**src/rtl/mips_pkg.sv**
```systemverilog
// Shared MIPS32 decode constants: opcodes, instruction field positions and
// small decode helpers used by the ID stage.
package mips_pkg;

  localparam logic [5:0] OP_SPECIAL = 6'h00;
  localparam logic [5:0] OP_ADDI    = 6'h08;
  localparam logic [5:0] OP_ANDI    = 6'h0C;
  localparam logic [5:0] OP_ORI     = 6'h0D;
  localparam logic [5:0] OP_XORI    = 6'h0E;
  localparam logic [5:0] OP_LUI     = 6'h0F;
  localparam logic [5:0] OP_LB      = 6'h20;
  localparam logic [5:0] OP_LH      = 6'h21;
  localparam logic [5:0] OP_LW      = 6'h23;
  localparam logic [5:0] OP_LBU     = 6'h24;
  localparam logic [5:0] OP_LHU     = 6'h25;

  localparam int OPCODE_MSB = 31;
  localparam int OPCODE_LSB = 26;
  localparam int RS_MSB     = 25;
  localparam int RS_LSB     = 21;
  localparam int RT_MSB     = 20;
  localparam int RT_LSB     = 16;
  localparam int RD_MSB     = 15;
  localparam int RD_LSB     = 11;
  localparam int SHAMT_MSB  = 10;
  localparam int SHAMT_LSB  = 6;
  localparam int FUNCT_MSB  = 5;
  localparam int FUNCT_LSB  = 0;
  localparam int IMM_MSB    = 15;
  localparam int IMM_LSB    = 0;

  // Logical immediates and LUI take a zero-extended immediate; everything else sign-extends.
  function automatic logic [31:0] extend_imm(input logic [5:0] opcode, input logic [15:0] imm);
    logic [31:0] ext;
    case (opcode)
      OP_ANDI, OP_ORI, OP_XORI, OP_LUI: ext = {16'h0000, imm};
      default:                          ext = {{16{imm[15]}}, imm};
    endcase
    return ext;
  endfunction

  function automatic logic is_load(input logic [5:0] opcode);
    logic ld;
    case (opcode)
      OP_LB, OP_LH, OP_LW, OP_LBU, OP_LHU: ld = 1'b1;
      default:                             ld = 1'b0;
    endcase
    return ld;
  endfunction

endpackage

```
**src/rtl/decode_operand_stage_if.sv**
```systemverilog
// Fetch-to-decode handshake bundle: instruction, PC+4, flush and valid/ready.
interface decode_operand_stage_if;

  logic        i_valid;
  logic        o_ready;
  logic [31:0] i_instr;
  logic [31:0] i_pc_plus4;
  logic        i_flush;

  modport master (
    output i_valid,
    output i_instr,
    output i_pc_plus4,
    output i_flush,
    input  o_ready
  );

  modport slave (
    input  i_valid,
    input  i_instr,
    input  i_pc_plus4,
    input  i_flush,
    output o_ready
  );

endinterface

```
**src/rtl/decode_operand_stage_operand_bypass.sv**
```systemverilog
// operand_bypass: priority forwarding mux for one source operand
// (EX > MEM > WB > register file, register $0 always reads as zero).
module operand_bypass #(
  parameter int DW = 32,
  parameter int AW = 5
) (
  input  logic [AW-1:0] raddr,
  input  logic [DW-1:0] rdata,
  input  logic          ex_we,
  input  logic [AW-1:0] ex_waddr,
  input  logic [DW-1:0] ex_wdata,
  input  logic          mem_we,
  input  logic [AW-1:0] mem_waddr,
  input  logic [DW-1:0] mem_wdata,
  input  logic          wb_we,
  input  logic [AW-1:0] wb_waddr,
  input  logic [DW-1:0] wb_wdata,
  output logic [DW-1:0] operand
);

  // WB must be forwarded too: the register file only commits it on the coming edge.
  always_comb begin
    operand = rdata;
    if (raddr == '0) begin
      operand = '0;
    end else if (ex_we && (ex_waddr == raddr)) begin
      operand = ex_wdata;
    end else if (mem_we && (mem_waddr == raddr)) begin
      operand = mem_wdata;
    end else if (wb_we && (wb_waddr == raddr)) begin
      operand = wb_wdata;
    end else begin
      operand = rdata;
    end
  end

endmodule

```
**src/rtl/decode_operand_stage.sv**
```systemverilog
// MIPS32 ID stage: register-file addressing, operand bypass, immediate
// extension and the ID/EX pipeline register. LOAD_USE_STALL_EN enables the load-use bubble.
module decode_operand_stage
  import mips_pkg::*;
#(
  parameter int DW = 32,
  parameter int AW = 5
) (
  input  logic                          clk,
  input  logic                          reset,
  decode_operand_stage_if.slave         fif,
  output logic [AW-1:0]                 o_raddr1,
  output logic [AW-1:0]                 o_raddr2,
  input  logic [DW-1:0]                 i_rdata1,
  input  logic [DW-1:0]                 i_rdata2,
  input  logic                          i_ex_we,
  input  logic [AW-1:0]                 i_ex_waddr,
  input  logic [DW-1:0]                 i_ex_wdata,
  input  logic                          i_mem_we,
  input  logic [AW-1:0]                 i_mem_waddr,
  input  logic [DW-1:0]                 i_mem_wdata,
  input  logic                          i_wb_we,
  input  logic [AW-1:0]                 i_wb_waddr,
  input  logic [DW-1:0]                 i_wb_wdata,
  input  logic                          i_ex_ready,
  output logic                          o_valid,
  output logic [DW-1:0]                 o_op1,
  output logic [DW-1:0]                 o_op2,
  output logic [DW-1:0]                 o_imm,
  output logic [5:0]                    o_opcode,
  output logic [5:0]                    o_funct,
  output logic [4:0]                    o_shamt,
  output logic [AW-1:0]                 o_rt,
  output logic [AW-1:0]                 o_rd,
  output logic [DW-1:0]                 o_pc_plus4
);

  logic [5:0]    opcode_s;
  logic [AW-1:0] rs_s;
  logic [AW-1:0] rt_s;
  logic [AW-1:0] rd_s;
  logic [4:0]    shamt_s;
  logic [5:0]    funct_s;
  logic [DW-1:0] imm_s;
  logic [DW-1:0] op1_s;
  logic [DW-1:0] op2_s;
  logic          adv_s;
  logic          hazard_s;
  logic          ready_s;

  assign opcode_s = fif.i_instr[OPCODE_MSB:OPCODE_LSB];
  assign rs_s     = fif.i_instr[RS_MSB:RS_LSB];
  assign rt_s     = fif.i_instr[RT_MSB:RT_LSB];
  assign rd_s     = fif.i_instr[RD_MSB:RD_LSB];
  assign shamt_s  = fif.i_instr[SHAMT_MSB:SHAMT_LSB];
  assign funct_s  = fif.i_instr[FUNCT_MSB:FUNCT_LSB];
  assign imm_s    = extend_imm(opcode_s, fif.i_instr[IMM_MSB:IMM_LSB]);

  assign o_raddr1 = rs_s;
  assign o_raddr2 = rt_s;

  operand_bypass #(.DW(DW), .AW(AW)) u_bypass_rs (
    .raddr     (rs_s),
    .rdata     (i_rdata1),
    .ex_we     (i_ex_we),
    .ex_waddr  (i_ex_waddr),
    .ex_wdata  (i_ex_wdata),
    .mem_we    (i_mem_we),
    .mem_waddr (i_mem_waddr),
    .mem_wdata (i_mem_wdata),
    .wb_we     (i_wb_we),
    .wb_waddr  (i_wb_waddr),
    .wb_wdata  (i_wb_wdata),
    .operand   (op1_s)
  );

  operand_bypass #(.DW(DW), .AW(AW)) u_bypass_rt (
    .raddr     (rt_s),
    .rdata     (i_rdata2),
    .ex_we     (i_ex_we),
    .ex_waddr  (i_ex_waddr),
    .ex_wdata  (i_ex_wdata),
    .mem_we    (i_mem_we),
    .mem_waddr (i_mem_waddr),
    .mem_wdata (i_mem_wdata),
    .wb_we     (i_wb_we),
    .wb_waddr  (i_wb_waddr),
    .wb_wdata  (i_wb_wdata),
    .operand   (op2_s)
  );

`ifdef LOAD_USE_STALL_EN
  // A load sitting in ID/EX has no EX-stage result yet; hold the consumer one cycle.
  always_comb begin
    hazard_s = o_valid & is_load(o_opcode) & (o_rt != '0) &
               ((o_rt == rs_s) | (o_rt == rt_s));
  end
`else
  assign hazard_s = 1'b0;
`endif

  always_comb begin
    adv_s   = ~o_valid | i_ex_ready;
    ready_s = adv_s & ~hazard_s;
  end

  assign fif.o_ready = ready_s;

  // ID/EX register: bubble on hazard, flush clears valid but payload still loads.
  always_ff @(posedge clk) begin
    if (reset) begin
      o_valid    <= 1'b0;
      o_op1      <= '0;
      o_op2      <= '0;
      o_imm      <= '0;
      o_opcode   <= 6'h00;
      o_funct    <= 6'h00;
      o_shamt    <= 5'h00;
      o_rt       <= '0;
      o_rd       <= '0;
      o_pc_plus4 <= '0;
    end else if (adv_s) begin
      if (!hazard_s) begin
        o_valid    <= fif.i_valid & ~fif.i_flush;
        o_op1      <= op1_s;
        o_op2      <= op2_s;
        o_imm      <= imm_s;
        o_opcode   <= opcode_s;
        o_funct    <= funct_s;
        o_shamt    <= shamt_s;
        o_rt       <= rt_s;
        o_rd       <= rd_s;
        o_pc_plus4 <= fif.i_pc_plus4;
      end else begin
        o_valid    <= 1'b0;
      end
    end
  end

endmodule

```
**src/flat_wrapper.sv**
```systemverilog
// flat-port wrapper written by rule: the top's interface ports become plain ports
module decode_operand_stage_flat import mips_pkg::*;
#(
  parameter int DW = 32,
  parameter int AW = 5
)
  (clk, reset, o_raddr1, o_raddr2, i_rdata1, i_rdata2, i_ex_we, i_ex_waddr, i_ex_wdata, i_mem_we, i_mem_waddr, i_mem_wdata, i_wb_we, i_wb_waddr, i_wb_wdata, i_ex_ready, o_valid, o_op1, o_op2, o_imm, o_opcode, o_funct, o_shamt, o_rt, o_rd, o_pc_plus4, fif_i_valid, fif_i_instr, fif_i_pc_plus4, fif_i_flush, fif_o_ready);
  decode_operand_stage_if fif_i ();
  input  logic clk;
  input  logic reset;
  output logic [AW-1:0] o_raddr1;
  output logic [AW-1:0] o_raddr2;
  input  logic [DW-1:0] i_rdata1;
  input  logic [DW-1:0] i_rdata2;
  input  logic i_ex_we;
  input  logic [AW-1:0] i_ex_waddr;
  input  logic [DW-1:0] i_ex_wdata;
  input  logic i_mem_we;
  input  logic [AW-1:0] i_mem_waddr;
  input  logic [DW-1:0] i_mem_wdata;
  input  logic i_wb_we;
  input  logic [AW-1:0] i_wb_waddr;
  input  logic [DW-1:0] i_wb_wdata;
  input  logic i_ex_ready;
  output logic o_valid;
  output logic [DW-1:0] o_op1;
  output logic [DW-1:0] o_op2;
  output logic [DW-1:0] o_imm;
  output logic [5:0] o_opcode;
  output logic [5:0] o_funct;
  output logic [4:0] o_shamt;
  output logic [AW-1:0] o_rt;
  output logic [AW-1:0] o_rd;
  output logic [DW-1:0] o_pc_plus4;
  input wire logic [$bits(fif_i.i_valid)-1:0] fif_i_valid;
  input wire logic [$bits(fif_i.i_instr)-1:0] fif_i_instr;
  input wire logic [$bits(fif_i.i_pc_plus4)-1:0] fif_i_pc_plus4;
  input wire logic [$bits(fif_i.i_flush)-1:0] fif_i_flush;
  output wire logic [$bits(fif_i.o_ready)-1:0] fif_o_ready;
  assign fif_i.i_valid = fif_i_valid;
  assign fif_i.i_instr = fif_i_instr;
  assign fif_i.i_pc_plus4 = fif_i_pc_plus4;
  assign fif_i.i_flush = fif_i_flush;
  assign fif_o_ready = fif_i.o_ready;
  decode_operand_stage #(.DW(DW), .AW(AW)) u_core (.clk(clk), .reset(reset), .fif(fif_i), .o_raddr1(o_raddr1), .o_raddr2(o_raddr2), .i_rdata1(i_rdata1), .i_rdata2(i_rdata2), .i_ex_we(i_ex_we), .i_ex_waddr(i_ex_waddr), .i_ex_wdata(i_ex_wdata), .i_mem_we(i_mem_we), .i_mem_waddr(i_mem_waddr), .i_mem_wdata(i_mem_wdata), .i_wb_we(i_wb_we), .i_wb_waddr(i_wb_waddr), .i_wb_wdata(i_wb_wdata), .i_ex_ready(i_ex_ready), .o_valid(o_valid), .o_op1(o_op1), .o_op2(o_op2), .o_imm(o_imm), .o_opcode(o_opcode), .o_funct(o_funct), .o_shamt(o_shamt), .o_rt(o_rt), .o_rd(o_rd), .o_pc_plus4(o_pc_plus4));
endmodule
```
**config.mk**
```make
export PLATFORM = ihp-sg13g2
export DESIGN_NAME = decode_operand_stage_flat
export DESIGN_NICKNAME = d
export VERILOG_FILES = /design/src/rtl/mips_pkg.sv /design/src/rtl/decode_operand_stage_if.sv /design/src/rtl/decode_operand_stage_operand_bypass.sv /design/src/rtl/decode_operand_stage.sv /design/src/flat_wrapper.sv
export SDC_FILE = /design/constraint.sdc
export NUM_CORES = 1
export LEC_CHECK = 0
export ABC_AREA = 1
export BUFFER_PORTS_ARGS = -buffer_cell sg13g2_buf_2
export CELL_PAD_IN_SITES_DETAIL_PLACEMENT = 2
export CELL_PAD_IN_SITES_GLOBAL_PLACEMENT = 2
export CORE_ASPECT_RATIO = 0.9
export CORE_MARGIN = 35
export CORE_UTILIZATION = 31
export DETAILED_ROUTE_END_ITERATION = 16
export MAX_ROUTING_LAYER = Metal4
export PLACE_DENSITY_LB_ADDON = 0.1
export SLEW_MARGIN = 0
export SYNTH_ARGS = -nofsm -noshare
export SYNTH_HDL_FRONTEND = slang
export SYNTH_SLANG_ARGS = --single-unit
```
**constraint.sdc**
```tcl
create_clock -name clk -period 2.77 [get_ports clk]
set_input_delay 0.6925 -clock clk [delete_from_list [all_inputs] [get_ports clk]]
set_output_delay 0.6925 -clock clk [all_outputs]
set_load 0.01 [all_outputs]
```
==> results of run 1 <==
report_power, final:
part | internal [mW] | switching, mW | total (mW)
combinational | 0.321 | 0.492 | 0.814
sequential | 2.59 | 0.0437 | 2.63
clock | 1.71 | 0.756 | 2.47
total | 4.62 | 1.29 | 5.92
sequential cells by signal, indices dropped and copies added, names as in the netlist:
| register | flops |
|---|---|
| u_core.o_funct | 5 |
| u_core.o_op1 | 32 |
| u_core.o_shamt | 4 |
| u_core.o_pc_plus4 | 32 |
| u_core.o_rt | 5 |
| u_core.o_valid | 1 |
| u_core.o_op2 | 32 |
| u_core.o_rd | 4 |
| u_core.o_opcode | 6 |
| u_core.o_imm | 4 |
worst reg2reg max path, stage by stage (launching register included):
cell and delay [ps]:
dfrbpq_1 180, nor2b_1 240, buf_2 180, buf_1 160, buf_1 180, buf_1 160
buf_1 190, o21ai_1 100, a21oi_1 90
per-layer routing:
metal,vias to the layer above,share of wire
Metal1,5302,-
Metal2,4610,0.54
Metal3,110,0.45
Metal4,0,0.018
Metal5,-,0
layout by cell type, fill, tap and decap left out:
master and instances:
tiehi 125, nor4_2 2, nand2_1 160, a21o_1 1, nand2b_1 4, nor3_1 34, a21oi_1 132, buf_8 34
xnor2_1 8, inv_2 6, nand3_1 134, inv_4 3, xor2_1 6, nor2_1 105, inv_1 226, a21oi_2 60
buf_16 16, nor2b_1 1, nor2_2 2, nand2_2 124, nand4_1 2, buf_1 130, buf_4 1, o21ai_1 66
buf_2 424, dfrbpq_1 125, nor4_1 1
through the flow:
step	cell area, µm²	utilization	total power, mW
after global placement	21000	0.399	3.45
final	22500	0.428	5.92
after global routing	22500	0.428	6.14
after floorplan	17500	-	3.06
after CTS	22500	0.428	5.96
after detailed placement	21000	0.399	3.47
final cells by class:
type                            count  area (µm²)  area share
Timing Repair Buffer              556        4830       0.215
Multi-Input combinational cell    842        7820       0.348
Sequential cell                   125        6120       0.272
Clock buffer                       49        1500      0.0669
Clock inverter                      3        16.3    0.000726
Tie cell                          125         907      0.0403
Inverter                          232        1290      0.0574
cell families after synthesis:
kind of cell,count (synthesis),synth area share
other cells,1,0.000437
buf+inv,373,0.159
flops,125,0.369
simple gates,569,0.298
xor+xnor,14,0.0122
compound gates,259,0.161
worst min path at each step:
stage                                       start                            endpoint  slack [ps]  cells after the start
2_1_floorplan  u_core.o_pc_plus4[10]$_SDFFE_PP0P_  u_core.o_pc_plus4[10]$_SDFFE_PP0P_         290                      2
3_3_place_gp   u_core.o_pc_plus4[23]$_SDFFE_PP0P_  u_core.o_pc_plus4[23]$_SDFFE_PP0P_         270                      2
3_5_place_dp   u_core.o_pc_plus4[26]$_SDFFE_PP0P_  u_core.o_pc_plus4[26]$_SDFFE_PP0P_         280                      2
4_1_cts        u_core.o_pc_plus4[17]$_SDFFE_PP0P_  u_core.o_pc_plus4[17]$_SDFFE_PP0P_         290                      2
5_1_grt         u_core.o_pc_plus4[3]$_SDFFE_PP0P_   u_core.o_pc_plus4[3]$_SDFFE_PP0P_         300                      2
6_report       u_core.o_pc_plus4[17]$_SDFFE_PP0P_  u_core.o_pc_plus4[17]$_SDFFE_PP0P_         280                      2
==> flow_summary.ini, run 1 <==
[global_route]
antenna_found_initial = 0
use_metal2 = 0.232
top_usage_layer = Metal2
grt_pass1_vias = 11271
track_usage = 0.131
gr-usage-metal4 = 0.00185
grt_pass1_wl_mm = 95.1
grt_max_degree = 17
use_metal3 = 0.154
grt-ovfl-total = 0

[cts]
cts_max_level = 5
clk_latency_ps = 380
cts_resized = 0
clockBufferDepth = 3
clock_sinks = 125
root_buffer = buf_8
cts_setup_buffers = 0
cts_tree = built
ctsHoldBuffers = 0
cts_buffers = 49
path_clk_slew_ps = 20

[sta]
worstMarginPinSlew_ps = 603
setup_slack_ps = 786
drv_fanout = 1
fin_setup_tns_ps = 0
hold_viol_final = 0
post-route-min-period_ps = 1980
period_share = 0.716
report.final.slew_viol_count = 0
max_freq_mhz = 504
hold-worst-slack_ps = 284
fin_skew_ps = 16.9
rsz0062_at_grt = false
setup_violations = 0
relSlewSlack = 0.760

[critical_path]
startpoint = i_ex_ready
crit_buf_inv = 4
crit_chain = buf_2, nor2b_1, inv_4, buf_1, buf_2
slowest_delay_ps = 190
crit_type = input pin to output port
critPathArrivalTime_ps = 1290
cpLargestDelayFamily = buffers and inverters
r2r-end = u_core.o_pc_plus4[10]$_SDFFE_PP0P_
critPathCapture = fif_o_ready
path_max_fanout = 7
ff2ff_setup_slack_ps = 1160
end_kind = output port
critPathLaunchType = input pin
r2r_cells = 8
cp.required_ps = 2080
path_common_cell = buf_2
r2r-start = u_core.o_valid$_SDFFE_PP0P_
path_depth = 5
slowest_stage = nor2b_1

[cells_and_area]
layout.cells.non_filler = 1932
area_growth_pct = 35.5
num-fill-cells = 3773
fin_nets = 2178
final_layout_size_suffix_gt1_frac = 0.348
n_antenna_cell = 0

[outcome]
outcome = finished, violations left
violations = fanout limit

[run]
cap_violations = 0

[routing]
wl_metal4_mm = 1.20
metal2Wirelength_mm = 36.4
drtIter0Drc = 449
num_vias = 10022
ant_nets = 0
wl_per_cell_um = 35.2
viasPerCell = 5.19
routed_wirelength_mm = 67.9
drc_errors = 0
wl_metal3_mm = 30.4
dr.pass1.iters = 4

[synthesis]
synth_top_area_frac = 0.369
synth_seq_area_share = 0.369
ys_types = 26
synth_area_leaders = dfrbpq_1 (37%), nand2_2 (8.1%), nand3_1 (7.3%)
yosys_warnings = 1
synthTopCellsByCount = inv_1 (223), nand2_1 (160), nand3_1 (134), a21oi_1 (132), dfrbpq_1 (125)
netlist_instances = 1341
synth_ff_type = dfrbpq_1
synth_most_common_cell = inv_1
synthesis.area_um2 = 16600
synth-seq-cells = 125
synth.avg_cell_area_um2 = 12.4
synth_largest_area_cell = dfrbpq_1

[place]
dp_hpwl_mm = 57.7
port_buffers = 413
dp.cells = 1880
place.gp.congestion = 0.785
dpl_worst_slack_ps = 449

[power]
peakVddDrop_mv = 6.46
powerDensity_nw_per_um2 = 263
p_leak_nw = 1950

[floorplan]
nWellTaps = 0
die_h_um = 290
die_w_um = 314
fp.dieArea_um2 = 90900
rows = 57
initial_utilization = 0.316
boundaryPins = 414
core-area_um2 = 52500

[hold_path]
hold_class = flip-flop to flip-flop
Note: power is estimated with default switching activity, not from simulation.
==> inputs of run 2 (changes only) <==
CORE_UTILIZATION = 29   (was 31)
clock period = 1.9 ns   (was 2.77 ns; I/O delays follow)
==> run 2 against run 1 <==
Against the previous run:
- sequential power grew 46%
- routed wire length grew 0.15%
- core utilization fell by 2.0 points
- final cell count rose by 1.1%
- critical endpoint unchanged
- the flow still finishes with violations (fanout limit)
- register-to-register slack lost 580 ps
- global-route usage decreased by 0.57 points
==> flow_summary.ini, run 2 (same netlist as run 1, synthesis figures left out) <==
[cts]
clock_sinks = 125
path_clk_slew_ps = 20
ctsHoldBuffers = 0
root_buffer = buf_8
clk_latency_ps = 380
clockBufferDepth = 3
cts_buffers = 49
cts_tree = built
cts_max_level = 5

[sta]
max_freq_mhz = 617
drv_fanout = 1
post-route-min-period_ps = 1620
hold_viol_final = 0
worstMarginPinSlew_ps = 287
fin_setup_tns_ps = 0
report.final.slew_viol_count = 0
setup_violations = 0
fin_skew_ps = 10.5
period_share = 0.852
setup_slack_ps = 280
rsz0062_at_grt = false
relSlewSlack = 0.886

[floorplan]
nWellTaps = 0
fp.dieArea_um2 = 95700
rows = 59
boundaryPins = 414
initial_utilization = 0.295
die_h_um = 297
core-area_um2 = 56200
die_w_um = 322

[routing]
drc_errors = 0
routed_wirelength_mm = 68.0
dr.pass1.iters = 5
drtIter0Drc = 445
ant_nets = 0
wl_per_cell_um = 34.8
num_vias = 10053
viasPerCell = 5.15

[hold_path]
min_to = u_core.o_pc_plus4[1]$_SDFFE_PP0P_
hold_class = flip-flop to flip-flop
hold_depth = 2
worstHoldStart = u_core.o_pc_plus4[1]$_SDFFE_PP0P_

[cells_and_area]
n_antenna_cell = 0
num-fill-cells = 4108
final_area_um2 = 22900
final_cell_mix = buf_2 (446), inv_1 (226), nand2_1 (160)
final_layout_size_suffix_gt1_frac = 0.366
reg_top3 = u_core.o_op1 x32, u_core.o_op2 x32, u_core.o_pc_plus4 x32
area_growth_pct = 38.1
layout_commonest_cell = buf_2
fin_nets = 2199

[place]
dp_hpwl_mm = 58.3
dpl_worst_slack_ps = 57.2
placedInstanceArea_um2 = 21400
place.gp.congestion = 0.769
port_buffers = 413

[critical_path]
cp.required_ps = 1420
ff2ff_setup_slack_ps = 580
crit_buf_inv = 3
crit_type = flip-flop to output port
slowest_stage = nor2b_2
critPathArrivalTime_ps = 1140
r2r-start = u_core.o_valid$_SDFFE_PP0P_
end_kind = output port
r2r_cells = 8
r2r-end = u_core.o_op2[20]$_SDFFE_PP0P_
crit_chain = nor2b_2, inv_4, buf_1, buf_2
critPathLaunchType = flip-flop
slowest_delay_ps = 250
cpLargestDelayFamily = buffers and inverters
path_max_fanout = 8

[power]
peakVddDrop_mv = 5.77
powerDensity_nw_per_um2 = 378
p_leak_nw = 2150

[outcome]
violations = fanout limit
outcome = finished, violations left

[global_route]
antenna_found_initial = 0
grt_max_degree = 17
grt-ovfl-total = 0
track_usage = 0.125
grt_pass1_wl_mm = 95.9
grt_pass1_vias = 11434

[run]
cap_violations = 0
run 2: cell count changes in the layout (fill, tap and decap cells not counted):
| cell | delta |
|---|---|
| buf_2 | +22 |
| buf_1 | -20 |
| buf_8 | +10 |
| buf_4 | +9 |
| nor2b_1 | -1 |
| nor2b_2 | +1 |
run 2: worst max path at each step:
stage | from | end | slack, ps | depth (start not counted)
floorplan | fif_i_instr[22] | u_core.o_op1[10]$_SDFFE_PP0P_ | 520 | 12
global placement | fif_i_instr[21] | u_core.o_op1[13]$_SDFFE_PP0P_ | 100 | 12
detailed placement | fif_i_instr[21] | u_core.o_op1[14]$_SDFFE_PP0P_ | 60 | 12
CTS | u_core.o_valid$_SDFFE_PP0P_ | fif_o_ready | 30 | 4
global route | u_core.o_valid$_SDFFE_PP0P_ | fif_o_ready | 160 | 4
finish | u_core.o_valid$_SDFFE_PP0P_ | fif_o_ready | 280 | 4
run 2: final cells by class:
cell class	count	area, µm²	area share
clock inverters	3	16.3	0.000713
clock buffers	49	1500	0.0656
multi-input cells	842	7830	0.342
repair buffers	577	5250	0.229
inverters	232	1290	0.0563
tie cells	125	907	0.0396
flip-flops and latches	125	6120	0.267
run 2: worst register-to-register path, stage delays in order, from the launching register on:
cell      delay (ps)
dfrbpq_1         180
nor2b_2          250
inv_4             60
o21ai_1           90
buf_2            210
buf_1            210
a21oi_1           90
nand2_2           60
a21oi_2           50
run 2: layer usage:
metal   global-route usage  share of wire  wire length (µm)
Metal2               0.219           0.53             35900
Metal3               0.150           0.45             30800
Metal4             0.00210          0.019              1260
Metal5                   -              0                 0
run 2: per-stage QoR:
| step | total power [mW] | util | hold WS (ps) | cells |
|---|---|---|---|---|
| floorplan | 4.46 | - | 290 | 1465 |
| global placement | 5.06 | 0.381 | 273 | 1901 |
| detailed placement | 5.08 | 0.381 | 278 | 1901 |
| CTS | 8.74 | 0.408 | 258 | 1953 |
| global route | 9.02 | 0.408 | 252 | 1953 |
| finish | 8.66 | 0.408 | 284 | 1953 |
run 2: power by group:
part / internal, mW / switching (mW)
clock: 2.50 / 1.11
sequential: 3.77 / 0.0637
combinational: 0.492 / 0.716
total: 6.76 / 1.89
run 2: repair_timing:
action / 4_1_cts / 5_1_grt
setup buffers: 0 / 0
hold endpoints to repair: 0 / 0
endpoints found under the setup margin: 0 / 1
gates resized for setup: 0 / 1
==> inputs of run 3 (changes only) <==
ABC_AREA = unset   (was 1)
CORE_UTILIZATION = 30   (was 29)
MAX_ROUTING_LAYER = unset   (was Metal4)
==> run 3 against run 2 <==
Against the previous run:
- the flow still finishes with violations (fanout limit)
- global-route usage is 2.3 points lower
- first-iteration DRC count increased by 15%
- critical path type unchanged
- via count grew 4.8%
- largest cell class unchanged
- highest routed layer is now Metal5
- synthesized cell count decreased by 11%
- non-clock buffer count increased by 23
- largest power group unchanged
- sequential power barely moved
- register-to-register slack worse by 210 ps
- flip-flop and latch count stayed put
- count of clock-buffer cells in the layout stayed put
- combinational power grew 9%
- sequential share of layout area increased by 0.67 points
- design area is 2.4% lower
==> flow_summary.ini, run 3 <==
[global_route]
grt_pass1_wl_mm = 102
track_usage = 0.103
antenna_found_initial = 0
grt_pass1_vias = 11612
grt-ovfl-total = 0
grt_max_degree = 17

[critical_path]
critPathLaunchType = flip-flop
r2r-end = u_core.o_pc_plus4[11]$_SDFFE_PP0P_
cpLargestDelayFamily = simple AND/OR/NAND/NOR gates
end_kind = output port
critPathArrivalTime_ps = 1170
cp.required_ps = 1420
r2r-start = u_core.o_valid$_SDFFE_PP0P_
crit_type = flip-flop to output port
ff2ff_setup_slack_ps = 370
slowest_delay_ps = 320
crit_buf_inv = 2
slowest_stage = nor2b_1
r2r_cells = 6
path_max_fanout = 6
crit_chain = nor2b_1, inv_2, buf_2

[synthesis]
synth_area_leaders = dfrbpq_1 (38%), o21ai_1 (9.0%), nand2_1 (8.2%)
synth.avg_cell_area_um2 = 13.6
ys_types = 29
synth_ff_type = dfrbpq_1
synth_most_common_cell = nand2_1
synthesis.area_um2 = 16200
synthTopCellsByCount = nand2_1 (183), o21ai_1 (160), dfrbpq_1 (125), buf_1 (108), a22oi_1 (96)
synth_seq_area_share = 0.379
synth_top_area_frac = 0.379
yosys_warnings = 1
synth_largest_area_cell = dfrbpq_1
netlist_instances = 1191
synth-seq-cells = 125

[routing]
drc_errors = 0
metal2Wirelength_mm = 37.6
viasPerCell = 5.89
drtIter0Drc = 511
wl_per_cell_um = 41.5
routed_wirelength_mm = 74.2
wl_metal3_mm = 35.3
dr.pass1.iters = 5
ant_nets = 0
wl_metal4_mm = 1.28
num_vias = 10540

[floorplan]
nWellTaps = 0
initial_utilization = 0.307
fp.dieArea_um2 = 91300
boundaryPins = 414
rows = 57
core-area_um2 = 52600
die_w_um = 315
die_h_um = 290

[cts]
ctsHoldBuffers = 0
cts_max_level = 5
cts_tree = built
cts_setup_buffers = 0
root_buffer = buf_8
clock_sinks = 125
path_clk_slew_ps = 20
cts_resized = 0
cts_buffers = 49
clk_latency_ps = 380
clockBufferDepth = 3

[sta]
max_freq_mhz = 607
post-route-min-period_ps = 1650
rsz0062_at_grt = false
worstMarginPinSlew_ps = 323
report.final.slew_viol_count = 0
period_share = 0.867
fin_skew_ps = 5.87
drv_fanout = 1
relSlewSlack = 0.871
setup_violations = 0
hold_viol_final = 0

[cells_and_area]
final_layout_size_suffix_gt1_frac = 0.293
final_core_util = 0.425
layout.cells.non_filler = 1788
area_growth_pct = 38.4
final_cell_mix = buf_2 (447), nand2_1 (183), o21ai_1 (160)
n_antenna_cell = 0
reg_top3 = u_core.o_op1 x32, u_core.o_op2 x32, u_core.o_pc_plus4 x32
final_area_um2 = 22400
layout_commonest_cell = buf_2
num-fill-cells = 3696
fin_nets = 2034

[power]
peakVddDrop_mv = 8.59
p_leak_nw = 1970
powerDensity_nw_per_um2 = 393

[place]
placedInstanceArea_um2 = 20800
port_buffers = 413
dp_hpwl_mm = 63.5
place.gp.congestion = 0.618
dp.cells = 1736

[run]
cap_violations = 0

[outcome]
outcome = finished, violations left
violations = fanout limit

[hold_path]
hold_depth = 3
hold_class = input pin to flip-flop
worstHoldStart = fif_i_pc_plus4[31]
min_to = u_core.o_pc_plus4[31]$_SDFFE_PP0P_
[run 3: area by class of cell]
cell class                 count  area, µm²  share of cell area
multi-input combinational    848       8110               0.363
sequential                   125       6120               0.274
timing repair buffer         600       5480               0.245
clock buffer                  49       1500              0.0673
tie                          125        907              0.0406
inverter                      38        209             0.00933
clock inverter                 3       16.3            0.000730
[run 3: kinds of logic after synthesis]
logic type | count (synthesis) | share of synthesized area
flops | 125 | 0.379
xor+xnor | 30 | 0.0270
compound gates | 416 | 0.274
other cells | 1 | 0.000449
simple gates | 402 | 0.201
buf+inv | 217 | 0.118
[run 3: how the worst max path moves through the flow]
| stage | start | end | slack, ps | cells after the start |
|---|---|---|---|---|
| CTS | u_core.o_valid$_SDFFE_PP0P_ | fif_o_ready | 190 | 3 |
| detailed placement | fif_i_instr[17] | u_core.o_op2[13]$_SDFFE_PP0P_ | -8 | 8 |
| global placement | fif_i_instr[17] | u_core.o_op2[10]$_SDFFE_PP0P_ | -50 | 7 |
| global route | u_core.o_valid$_SDFFE_PP0P_ | fif_o_ready | 130 | 3 |
| floorplan | fif_i_instr[22] | u_core.o_op1[10]$_SDFFE_PP0P_ | 450 | 6 |
| finish | u_core.o_valid$_SDFFE_PP0P_ | fif_o_ready | 250 | 3 |
[run 3: metal layers]
layer,GRT usage,up-vias,share of wire
Metal5,0,-,0.00015
Metal4,0.000736,2,0.017
Metal3,0.178,182,0.48
Metal2,0.237,5043,0.51
Metal1,-,5313,-
[run 3: worst min-delay path, delay by kind of cell]
| family | cells | cell delay (ps) |
|---|---|---|
| AO/OA/AOI/OAI | 1 | 50 |
| AND/OR/NAND/NOR | 1 | 30 |
| buffers and inverters | 1 | 60 |
[run 3: power breakdown]
part	switching [mW]	internal [mW]	total [mW]
clock network	1.14	2.50	3.64
registers	0.0645	3.76	3.83
logic	0.794	0.521	1.32
[run 3: stage by stage]
| step | setup slack [ps] | power (mW) | TNS (ps) | hold slack, ps |
|---|---|---|---|---|
| 2_1_floorplan | 451 | 4.48 | 0 | 295 |
| 3_3_place_gp | -47.2 | 5.13 | -49.0 | 281 |
| 3_5_place_dp | -8.09 | 5.16 | -17.0 | 288 |
| 4_1_cts | 192 | 8.82 | 0 | 238 |
| 5_1_grt | 127 | 9.10 | 0 | 226 |
| 6_report | 254 | 8.78 | 0 | 277 |
